[src/rtl/prior_scan_encoder.sv]
// Drains a request vector: emits the index of every set bit, highest priority first, one per beat.
// Latency: vector accepted at edge N gives its first beat in cycle N+1; one index per cycle after that.
// Backpressure: out_idx/out_last/pend hold while out_ready is low; a new vector is taken on the final beat.
module prior_scan_encoder #(
    parameter int WIDTH     = 8,
    parameter int IDXW      = 3,
    parameter bit MSB_FIRST = 1'b1
) (
    input  logic             clk,
    input  logic             rst,
    input  logic             in_valid,
    output logic             in_ready,
    input  logic [WIDTH-1:0] in_data,
    output logic             out_valid,
    input  logic             out_ready,
    output logic [IDXW-1:0]  out_idx,
    output logic             out_last,
    output logic             zero_det
);

    typedef enum logic {IDLE, SCAN} state_t;

    localparam logic [WIDTH-1:0] ONE = WIDTH'(1);

    state_t           state, state_nxt;
    logic [WIDTH-1:0] pend, pend_nxt;
    logic             zero_nxt;
    logic             beat;
    logic             accept;

    // Later matches overwrite earlier ones, so the loop direction sets the priority.
    always_comb begin
        out_idx = '0;
        if (MSB_FIRST) begin
            for (int i = 0; i < WIDTH; i++)
                if (pend[i]) out_idx = IDXW'(i);
        end else begin
            for (int i = WIDTH - 1; i >= 0; i--)
                if (pend[i]) out_idx = IDXW'(i);
        end
    end

    assign out_last  = (pend != '0) && ((pend & (pend - ONE)) == '0);
    assign out_valid = (state == SCAN);
    assign beat      = out_valid && out_ready;
    assign in_ready  = (state == IDLE) || (beat && out_last);
    assign accept    = in_valid && in_ready;

    always_comb begin
        state_nxt = state;
        pend_nxt  = pend;
        zero_nxt  = 1'b0;
        if (beat) begin
            pend_nxt = pend & ~(ONE << out_idx);
            if (out_last) state_nxt = IDLE;
        end
        // A load on the final beat overrides the clear, giving back-to-back vectors.
        if (accept) begin
            if (in_data != '0) begin
                pend_nxt  = in_data;
                state_nxt = SCAN;
            end else begin
                zero_nxt = 1'b1;
            end
        end
    end

    always_ff @(posedge clk) begin
        if (rst) begin
            state    <= IDLE;
            pend     <= '0;
            zero_det <= 1'b0;
        end else begin
            state    <= state_nxt;
            pend     <= pend_nxt;
            zero_det <= zero_nxt;
        end
    end

endmodule

[config.mk]
export PLATFORM = ihp-sg13g2
export DESIGN_NAME = prior_scan_encoder
export DESIGN_NICKNAME = d
export VERILOG_FILES = /design/src/rtl/prior_scan_encoder.sv
export SDC_FILE = /design/constraint.sdc
export NUM_CORES = 1
export LEC_CHECK = 0
export BUFFER_PORTS_ARGS = -buffer_cell sg13g2_buf_2
export CORE_AREA = 18 18 81 84
export CTS_BUF_LIST = sg13g2_buf_16
export CTS_CLUSTER_SIZE = 7
export DETAILED_ROUTE_END_ITERATION = 12
export DIE_AREA = 0 0 99 102
export PLACE_DENSITY = 0.55
export SLEW_MARGIN = 5
export SYNTH_ARGS = -nofsm -noshare
export SYNTH_HDL_FRONTEND = slang
export SYNTH_SLANG_ARGS = --single-unit
export TNS_END_PERCENT = 30
[constraint.sdc]
create_clock -name clk -period 2.1 [get_ports clk]
set_input_delay 0.105 -clock clk [delete_from_list [all_inputs] [get_ports clk]]
set_output_delay 0.105 -clock clk [all_outputs]
set_load 0.02 [all_outputs]
**Word-level counts from Yosys, hierarchy flattened**

Cells that the tools add are included.
Widths: inputs -> output; s select.

- Bits in registers: 10
- Bits in latches: 0
- RAM bits: 0
- ROM bits: 0
- Input bits: 12
- Output and inout bits: 7
- Memories: 0

- Add/subtract/negate cells: 1
- Multipliers: 0
- Div/mod/pow operators: 0
- Magnitude comparators: 0
- Equal/unequal tests: 0
- Shifts and indexed selects: 1
- Muxes and demuxes: 15
- Bitwise operators: 5
- Reductions and logical operators: 9

Operators with widths:

| operator | number |
|---|---|
| $mux 8 | 3 |
| $and 8x8->8 | 2 |
| $reduce_bool 8->1 | 2 |
| $mux 3 | 5 |
| $logic_not 8->1 | 1 |
| $not 8->8 | 1 |
| $shl 1x3->8 const A | 1 |
| $sub 8x1->8 const B | 1 |
| $mux 1 | 6 |
| $logic_and 1x1->1 | 4 |
| $mux 2 | 1 |
| $not 1->1 | 2 |
| $reduce_or 2->1 | 1 |
| $logic_or 1x1->1 | 1 |

**Longest topological paths before layout**

Gate-level depths: netlist of run 1.

- Depth after elaboration: 13
- Mapped depth: 6
- Gate-level depth less buffers: 5

**Worst setup path after synthesis of run 1**

OpenSTA, ideal clock, no wires.

- Path type: reg-to-reg
- From: register pend[5]
- To: register zero_det
- Library setup time: 0.120 ns
- Arrival time: 1.122 ns
- Slack: 0.858 ns
- Stages on the path, launching flop included: 7
- Buffers on the path: 1
- Clock period less this slack: 1.242 ns
- Path through: dfrbpq_1 -> buf_8 -> or4_2 -> xnor2_1 -> nand4_1 -> nand2_1 -> and4_1

- Word-level cells in the longest chain between the ends: 9
- Elaborated cells on any way between the ends: 10
- Those cells by class: 1 x add/sub; 2 x bitwise; 7 x reduce/logical

Ends and longest elaborated chain:

| element | line | source |
|---|---|---|
| start: declaration | 26 | `logic [WIDTH-1:0] pend, pend_nxt;` |
| start signal: assignment | 75 | `pend <= pend_nxt;` |
| $sub 8x1->8 | 43 | `assign out_last = (pend != '0) && ((pend & (pend - ONE)) == '0);` |
| $and 8x8->8 | 43 |  |
| $logic_not 8->1 | 43 |  |
| $logic_and 1x1->1 * | 43 |  |
| $logic_and 1x1->1 * | 46 | `assign in_ready = (state == IDLE) \|\| (beat && out_last);` |
| $logic_or 1x1->1 * | 46 |  |
| via in_ready | 12 | `output logic in_ready,` |
| $logic_and 1x1->1 * | 47 | `assign accept = in_valid && in_ready;` |
| $not 1->1 (no source line) * | n/a |  |
| $reduce_or 2->1 (no source line) * | n/a |  |
| end signal: assignment | 76 | `zero_det <= zero_nxt;` |
| end: declaration | 18 | `output logic zero_det` |

Mark *: on every way through the listed nets, which the timed path passes. The rest lies on a longest branch.
A chain may end at the register's enable or synchronous reset.

**Worst setup path after layout of run 1**

- From: register pend[7]
- To: register pend[1]

- Word-level cells in the longest chain between the ends: 8
- Elaborated cells on any way between the ends: 15
- Those cells by class: 1 x add/sub; 1 x shift; 4 x mux; 3 x bitwise; 6 x reduce/logical

Ends and longest elaborated chain:

| element | line | source |
|---|---|---|
| $sub 8x1->8 | 43 |  |
| $and 8x8->8 | 43 |  |
| $logic_not 8->1 | 43 |  |
| $logic_and 1x1->1 | 43 |  |
| $logic_and 1x1->1 | 46 |  |
| $logic_or 1x1->1 | 46 |  |
| $logic_and 1x1->1 | 47 |  |
| $mux 8 * | 58 | `if (accept) begin` |

Mark *: on every way between the ends. The rest lies on a longest branch, timed or not.

==> impl_summary.log, run 1 <==
[metrics] run status: finished clean
[metrics] final hold violations: 0
[metrics] count of H-tree levels built during CTS: 1
[metrics] cell family with most CP delay: simple AND/OR/NAND/NOR gates
[metrics] pre-CTS setup slack: roughly 0.80 ns
[metrics] number of buffers created by CTS: 3
[metrics] Mapped Avg Cell Area: approximately 15 um^2
[metrics] total routing usage reported by global routing: between 3 and 4%
[metrics] Post-synth top cells: 10 x dfrbpq_1, 10 x inv_1, 8 x o21ai_1
[metrics] pins over their slew limit: 0
[metrics] cell count along the critical path: 5
[metrics] share of post-route cells with drive strength above 1: between 20% and 30%
[metrics] Switching Power: about 130 uW
[metrics] tightest hold margin: approximately 0.13 ns
[metrics] crit-path max FO: 6
[metrics] CTS tree: done
[metrics] Reg2Reg Depth: 5
[metrics] Site Rows: 17
[metrics] overflow left after global routing: 0
[metrics] number of vias after detailed routing: 617
[metrics] area of all sequential standard cells: 490 um^2
[metrics] # hold bufs at CTS: 0
[metrics] hold path start: rst
[metrics] wire length per cell after detailed routing: approximately 22 um
[metrics] worst hold-check path type: in -> reg
[metrics] worst hold path depth: 2
[metrics] logic gate share of total power: between 10% and 20%
[metrics] count of different cell masters after synthesis: 26
[metrics] DRT antenna net count: 0
[metrics] required time worst endpoint: 2.09 ns
[metrics] number of detailed-routing iterations run before antenna repair: 4
[metrics] cell with the largest stage delay on the worst path: or4_2
[metrics] worst setup slack after layout: between 0.7 and 0.8 ns
[metrics] count of mapped cells out of synthesis: 78
[metrics] clock transition at the registers of the reported paths: around 0.020 ns
[metrics] finished layout cell area: approximately 0.0015 mm^2
[metrics] post-detailed-route DRC marker count: 0
[metrics] PwrDens: about 440 mW/mm^2
[metrics] combined area of all synthesized cells: approximately 0.0012 mm^2
[metrics] Root Buffer: buf_16
[metrics] static leakage power: around 160 nW
[metrics] Slowest Stage Delay on Critical Path: 0.28 ns
[metrics] number of primary I/O pins: 19
[metrics] total number of yosys warnings: 1
[metrics] startpoint of the worst-slack reg-to-reg timing path: pend[7]
[metrics] fill cell total of the finished layout: approximately 260
[metrics] sequential area share after synthesis: 42.3%
[metrics] Via density: between 5 and 6
[metrics] Max-Slew Margin vs Limit: 87.4%
[metrics] setup repair after global routing missed its margin: no
[metrics] Die Span X: 99 um
[metrics] port buffer count: 18
[metrics] worst IR drop on VDD: between 3 and 4 mV
[metrics] post-synthesis sequential element count: 10
[metrics] number of tapcells: 0
[metrics] clock share of power: roughly two fifths
[metrics] Placed Cells: between 100 and 150
[metrics] clock period minus worst slack: ~1.3 ns
[metrics] top-area cell type share of the netlist area: approximately 42%
[metrics] Setup Buffers After CTS: 0
[metrics] Core ar.: between 0.004 and 0.005 mm^2
[metrics] worst path buffer plus inverter count: 0
[metrics] TNS Setup: 0 ns
[metrics] initial standard-cell utilization of the core: 28.9%
[metrics] cell types with the largest area share after synthesis: dfrbpq_1 42%, o21ai_1 6.3%, inv_1 4.7%, a21oi_1 3.9%, or2_1 3.9%
[metrics] CTS sink cnt: 10
[metrics] detailed-placement wirelength estimate: ~1.9 mm
[metrics] layout overhead on the synthesized area: 30.1%
[metrics] critical setup path kind: reg -> reg
[metrics] Maximum Capacitance Violations: 0
[metrics] number of antenna violations at the first check in global routing: 0
[metrics] PostCTS Resize Cnt: 0
[metrics] Worst setup EP type: flop
[metrics] critical path launch point type: flop
[metrics] transition time of the tightest slew-check pin: roughly 0.32 ns
[metrics] launch point of the critical path: pend[7]
[metrics] total detailed-routing wirelength: about 2.3 mm
[metrics] multi-input combinational cell area: approximately 580 um^2
[metrics] post-route fraction of the period consumed by the critical path: roughly 63%
[metrics] area of the die: between 0.01 and 0.015 mm^2
[metrics] CP cell instances: or4_2 -> xnor2_1 -> nand4_1 -> a21o_2 -> o21ai_1
[metrics] via count of the first global-routing pass: ~700
[metrics] first-iteration detailed-routing DRC count: 53
[metrics] clock tree buffer depth: 2
[metrics] placed inst area: around 0.0014 mm^2
[metrics] Internal: 527 uW
[metrics] total of endpoints with negative setup slack in the final report: 0
[metrics] most used flip-flop cell after synthesis: dfrbpq_1
[metrics] vertical extent of the die: just over 100 um
[metrics] clock latency reported for the late side of the worst-skew pair: about 0.12 ns
[metrics] proportion of total power due to net switching: about a fifth
[metrics] final net count: about 120
[metrics] global placement routability congestion: between 0.5 and 0.6
[metrics] arrival time of the worst setup path: 1.31 ns
[metrics] Highest Clock Rate: about 760 MHz
[metrics] global-route wire length before repair: about 4 mm
[metrics] worst clock skew on the final layout: roughly 0.00037 ns
[metrics] diode count: 0
[metrics] pin count of the biggest net entering global routing: 9
[metrics] max-fanout violation count: 0
[metrics] largest area contributor in the netlist: dfrbpq_1
[metrics] sequential cell fraction of total power: roughly 43%
[metrics] Non-Filler Instances: 108
-- metal layers --
layer | part of all wire, % | routed length [um] | GRT usage, %
Metal5 | 0 | 0 | 0
Metal4 | 3.5 | 81 | 0
Metal3 | 37 | 867 | 4.87
Metal2 | 59 | 1390 | 10.2
-- worst register-to-register path, stage delays in order (launching register included) --
cell and delay (ns):
dfrbpq_1 0.21, or4_2 0.28, xnor2_1 0.12, nand4_1 0.24, a21o_2 0.24, o21ai_1 0.10
-- power by group through the flow --
| stage | Combinational, mW | Sequential, mW | Clock [mW] |
|---|---|---|---|
| 6_report | 0.101 | 0.285 | 0.273 |
| 5_1_grt | 0.115 | 0.286 | 0.283 |
| 4_1_cts | 0.103 | 0.285 | 0.275 |
| 3_5_place_dp | 0.102 | 0.286 | 0 |
| 3_3_place_gp | 0.103 | 0.286 | 0 |
| 2_1_floorplan | 0.0677 | 0.284 | 0 |
-- registers in the layout (all words and copies together) (netlist names) --
name,count
pend,8
out_valid,1
zero_det,1
-- placed cells by master, fill, tap and decap left out, drive strengths merged --
cell,n
a21o,4
a21oi,5
a22oi,3
and2,1
and3,3
and4,1
buf,22
dfrbpq,10
inv,10
nand2,2
nand2b,2
nand3,4
nand3b,2
nand4,1
nor2,6
nor3,1
nor4,3
o21ai,8
or2,6
or3,1
or4,2
tiehi,10
xnor2,1
-- cell families (layout without fill, tap and decap cells) --
logic type	count (synthesis)	in the layout	synth area share, %
compound gates	20	20	17.5
xor+xnor	1	1	1.25
buf+inv	11	32	6.74
flops	10	10	42.3
other cells	1	10	0.627
simple gates	35	35	31.5
-- final cells by class --
| cell class | instances | area share, % |
|---|---|---|
| multi-input cells | 56 | 38.7 |
| flip-flops and latches | 10 | 32.5 |
| repair buffers | 19 | 11.3 |
| clock buffers | 3 | 9.04 |
| tie cells | 10 | 4.82 |
| inverters | 10 | 3.61 |
-- through the flow --
step	total power, mW	util, %
2_1_floorplan	0.352	-
3_3_place_gp	0.389	34.2
3_5_place_dp	0.388	34.2
4_1_cts	0.662	37.6
5_1_grt	0.684	37.6
6_report	0.659	37.6
-- path summary, 6_finish.rpt --
kind / slack (ns) / endpoint
setup reg to reg: 0.78 / pend[1]
hold reg to reg: 0.34 / pend[6]
setup / recovery: 0.78 / pend[1]
hold / removal: 0.13 / out_valid
Power figures use the tool's default switching activity.
==> run 2, diff against run 1 <==
--- a/config.mk
+++ b/config.mk
@@ -11,7 +11,7 @@
 export CTS_CLUSTER_SIZE = 7
 export DETAILED_ROUTE_END_ITERATION = 12
 export DIE_AREA = 0 0 99 102
-export PLACE_DENSITY = 0.55
+export PLACE_DENSITY = 0.57
 export SLEW_MARGIN = 5
 export SYNTH_ARGS = -nofsm -noshare
 export SYNTH_HDL_FRONTEND = slang
==> constraint.sdc (replaced) <==
create_clock -name clk -period 1.1 [get_ports clk]
set_input_delay 0.055 -clock clk [delete_from_list [all_inputs] [get_ports clk]]
set_output_delay 0.055 -clock clk [all_outputs]
set_load 0.02 [all_outputs]
==> impl_summary.log, run 2 (synthesized netlist as in run 1, its figures left out) <==
[metrics] final net count: roughly 150
[metrics] register with the highest flop count: pend
[metrics] Site Rows: 17
[metrics] transition time of the tightest slew-check pin: a little over 0.3 ns
[metrics] total detailed-routing wirelength: ~2.8 mm
[metrics] port buffer count: 18
[metrics] cell repeated most along the worst path: buf_2
[metrics] critical path launch point type: flop
[metrics] Root Buffer: buf_16
[metrics] launch point of the critical path: pend[7]
[metrics] max-fanout violation count: 0
[metrics] global-route wire length before repair: between 4 and 5 mm
[metrics] first-iteration detailed-routing DRC count: 76
[metrics] violations in the final reports: negative setup slack
[metrics] startpoint of the worst-slack reg-to-reg timing path: pend[7]
[metrics] crit-path max FO: 3
[metrics] number of buffers created by CTS: 3
[metrics] layout overhead on the synthesized area: 57.1%
[metrics] number of antenna violations at the first check in global routing: 0
[metrics] number of flip-flops under the largest register name: 8
[metrics] Maximum Capacitance Violations: 0
[metrics] finished layout cell area: 0.00182 mm^2
[metrics] Critical R2R Capture: pend[5]
[metrics] global placement routability congestion: 0.492
[metrics] wire length per cell after detailed routing: a little over 20 um
[metrics] post-route fraction of the period consumed by the critical path: 117%
[metrics] most frequent cells in the layout: 24 x buf_2, 24 x buf_1, 10 x inv_1, 10 x tiehi
[metrics] required time worst endpoint: approximately 1.0 ns
[metrics] detailed-placement wirelength estimate: approximately 2.2 mm
[metrics] hold path start: rst
[metrics] via count of the first global-routing pass: between 700 and 800
[metrics] worst clock skew on the final layout: approximately 0.00086 ns
[metrics] area of the die: 0.0101 mm^2
[metrics] multi-input combinational cell area: 599 um^2
[metrics] total of endpoints with negative setup slack in the final report: 12
[metrics] run status: finished, violations left
[metrics] Max-Slew Margin vs Limit: between 80% and 90%
[metrics] critical setup path kind: reg -> out
[metrics] pin count of the biggest net entering global routing: 9
[metrics] setup slack of the most critical reg-to-reg path: -0.13 ns
[metrics] total power draw: about 1.4 mW
[metrics] DRT antenna net count: 0
[metrics] Worst setup EP type: output pin
[metrics] Reg2Reg Depth: 7
[metrics] placed inst area: 0.00157 mm^2
[metrics] endpoint of the worst hold-timing path: out_valid
[metrics] post-detailed-route DRC marker count: 0
[metrics] number of primary I/O pins: 19
[metrics] Highest Clock Rate: roughly 780 MHz
[metrics] Slowest Stage Delay on Critical Path: 0.26 ns
[metrics] clock tree buffer depth: 2
[metrics] cell with the largest stage delay on the worst path: or4_2
[metrics] initial standard-cell utilization of the core: between 20% and 30%
[metrics] number of tapcells: 0
[metrics] area of all sequential standard cells: around 500 um^2
[metrics] setup repair after global routing missed its margin: yes
[metrics] CTS tree: done
[metrics] clock transition at the registers of the reported paths: roughly 0.020 ns
[metrics] vertical extent of the die: slightly above 100 um
[metrics] CP cell instances: or4_2 -> xnor2_1 -> nand4_1 -> buf_2 -> buf_2 -> nand2_2 -> buf_2 -> buf_8
[metrics] number of detailed-routing iterations run before antenna repair: 4
[metrics] static leakage power: between 100 and 150 nW
[metrics] CTS sink cnt: 10
[metrics] worst hold-check path type: in -> reg
[metrics] worst setup slack after layout: -0.189 ns
[metrics] worst IR drop on VDD: between 4 and 5 mV
[metrics] Die Span X: approximately 99 um
[metrics] arrival time of the worst setup path: between 1 and 1.5 ns
[metrics] count of H-tree levels built during CTS: 1
[metrics] pins over their slew limit: 0
[metrics] Core ar.: about 0.004 mm^2
[metrics] share of post-route cells with drive strength above 1: 29.3%
[metrics] total routing usage reported by global routing: 4.22%
[metrics] final hold violations: 0
[metrics] PwrDens: about 750 mW/mm^2
[metrics] clock latency reported for the late side of the worst-skew pair: ~0.12 ns
[metrics] diode count: 0
[metrics] worst hold path depth: 2
[metrics] overflow left after global routing: 0
[metrics] number of vias after detailed routing: between 700 and 800
[metrics] clock period minus worst slack: around 1.3 ns
[metrics] Via density: 5.35
[metrics] fill cell total of the finished layout: about 270
run 2: cell types whose count changed in the layout (fill, tap and decap cells not counted), sizes merged:
cell  delta
buf     +32
run 2: per-stage QoR:
stage | utilization [%] | cells | hold slack (ns) | TNS [ns] | worst slack (ns)
5_1_grt | 45.3 | 140 | 0.0759 | -1.62 | -0.230
4_1_cts | 44.3 | 137 | 0.0707 | -0.839 | -0.159
2_1_floorplan | - | 87 | 0.111 | -0.905 | -0.113
6_report | 45.3 | 140 | 0.0736 | -1.21 | -0.189
3_5_place_dp | 39.1 | 129 | 0.200 | -0.341 | -0.0574
3_3_place_gp | 39.1 | 129 | 0.199 | -0.121 | -0.0392
run 2: area by class of cell:
type                            instances  share of cell area [%]
Timing Repair Buffer                   51                    25.4
Sequential cell                        10                    27.1
Inverter                               10                    2.99
Multi-Input combinational cell         56                    32.9
Tie cell                               10                    3.99
Clock buffer                            3                    7.49
run 2: repair_timing:
item	CTS	global route
endpoints found under the setup margin	11	13
hold buffers	0	0
pin swaps	6	6
gates resized for setup	6	6
cloned	0	0
setup buffers	6	6
run 2: worst max-delay path by stage:
| stage | cells past startpoint | to |
|---|---|---|
| after floorplan | 6 | pend[0] |
| after global placement | 5 | pend[6] |
| after detailed placement | 7 | zero_det |
| after CTS | 8 | in_ready |
| after global routing | 8 | in_ready |
| final | 8 | in_ready |
run 2: report_power, final:
group          internal, mW  switching (mW)  total [mW]
Combinational         0.168           0.145       0.313
Clock                 0.396           0.118       0.515
Sequential            0.525          0.0162       0.542
Total                  1.09           0.279        1.37
run 2: critical path: cells and delay by family (launching register included):
kind / cells / cell delay [ns]
xor+xnor: 1 / 0.13
simple gates: 3 / 0.46
flops: 1 / 0.18
buf+inv: 4 / 0.35
run 2: layer usage:
layer / global-route usage (%) / vias to the layer above / routed length (um) / share of wire (%)
Metal2: 11.9 / 338 / 1780 / 63
Metal1: - / 399 / - / -
Metal3: 5.65 / 12 / 1020 / 36
Metal5: 0 / - / 0 / 0
Metal4: 0 / 0 / 46 / 1.6
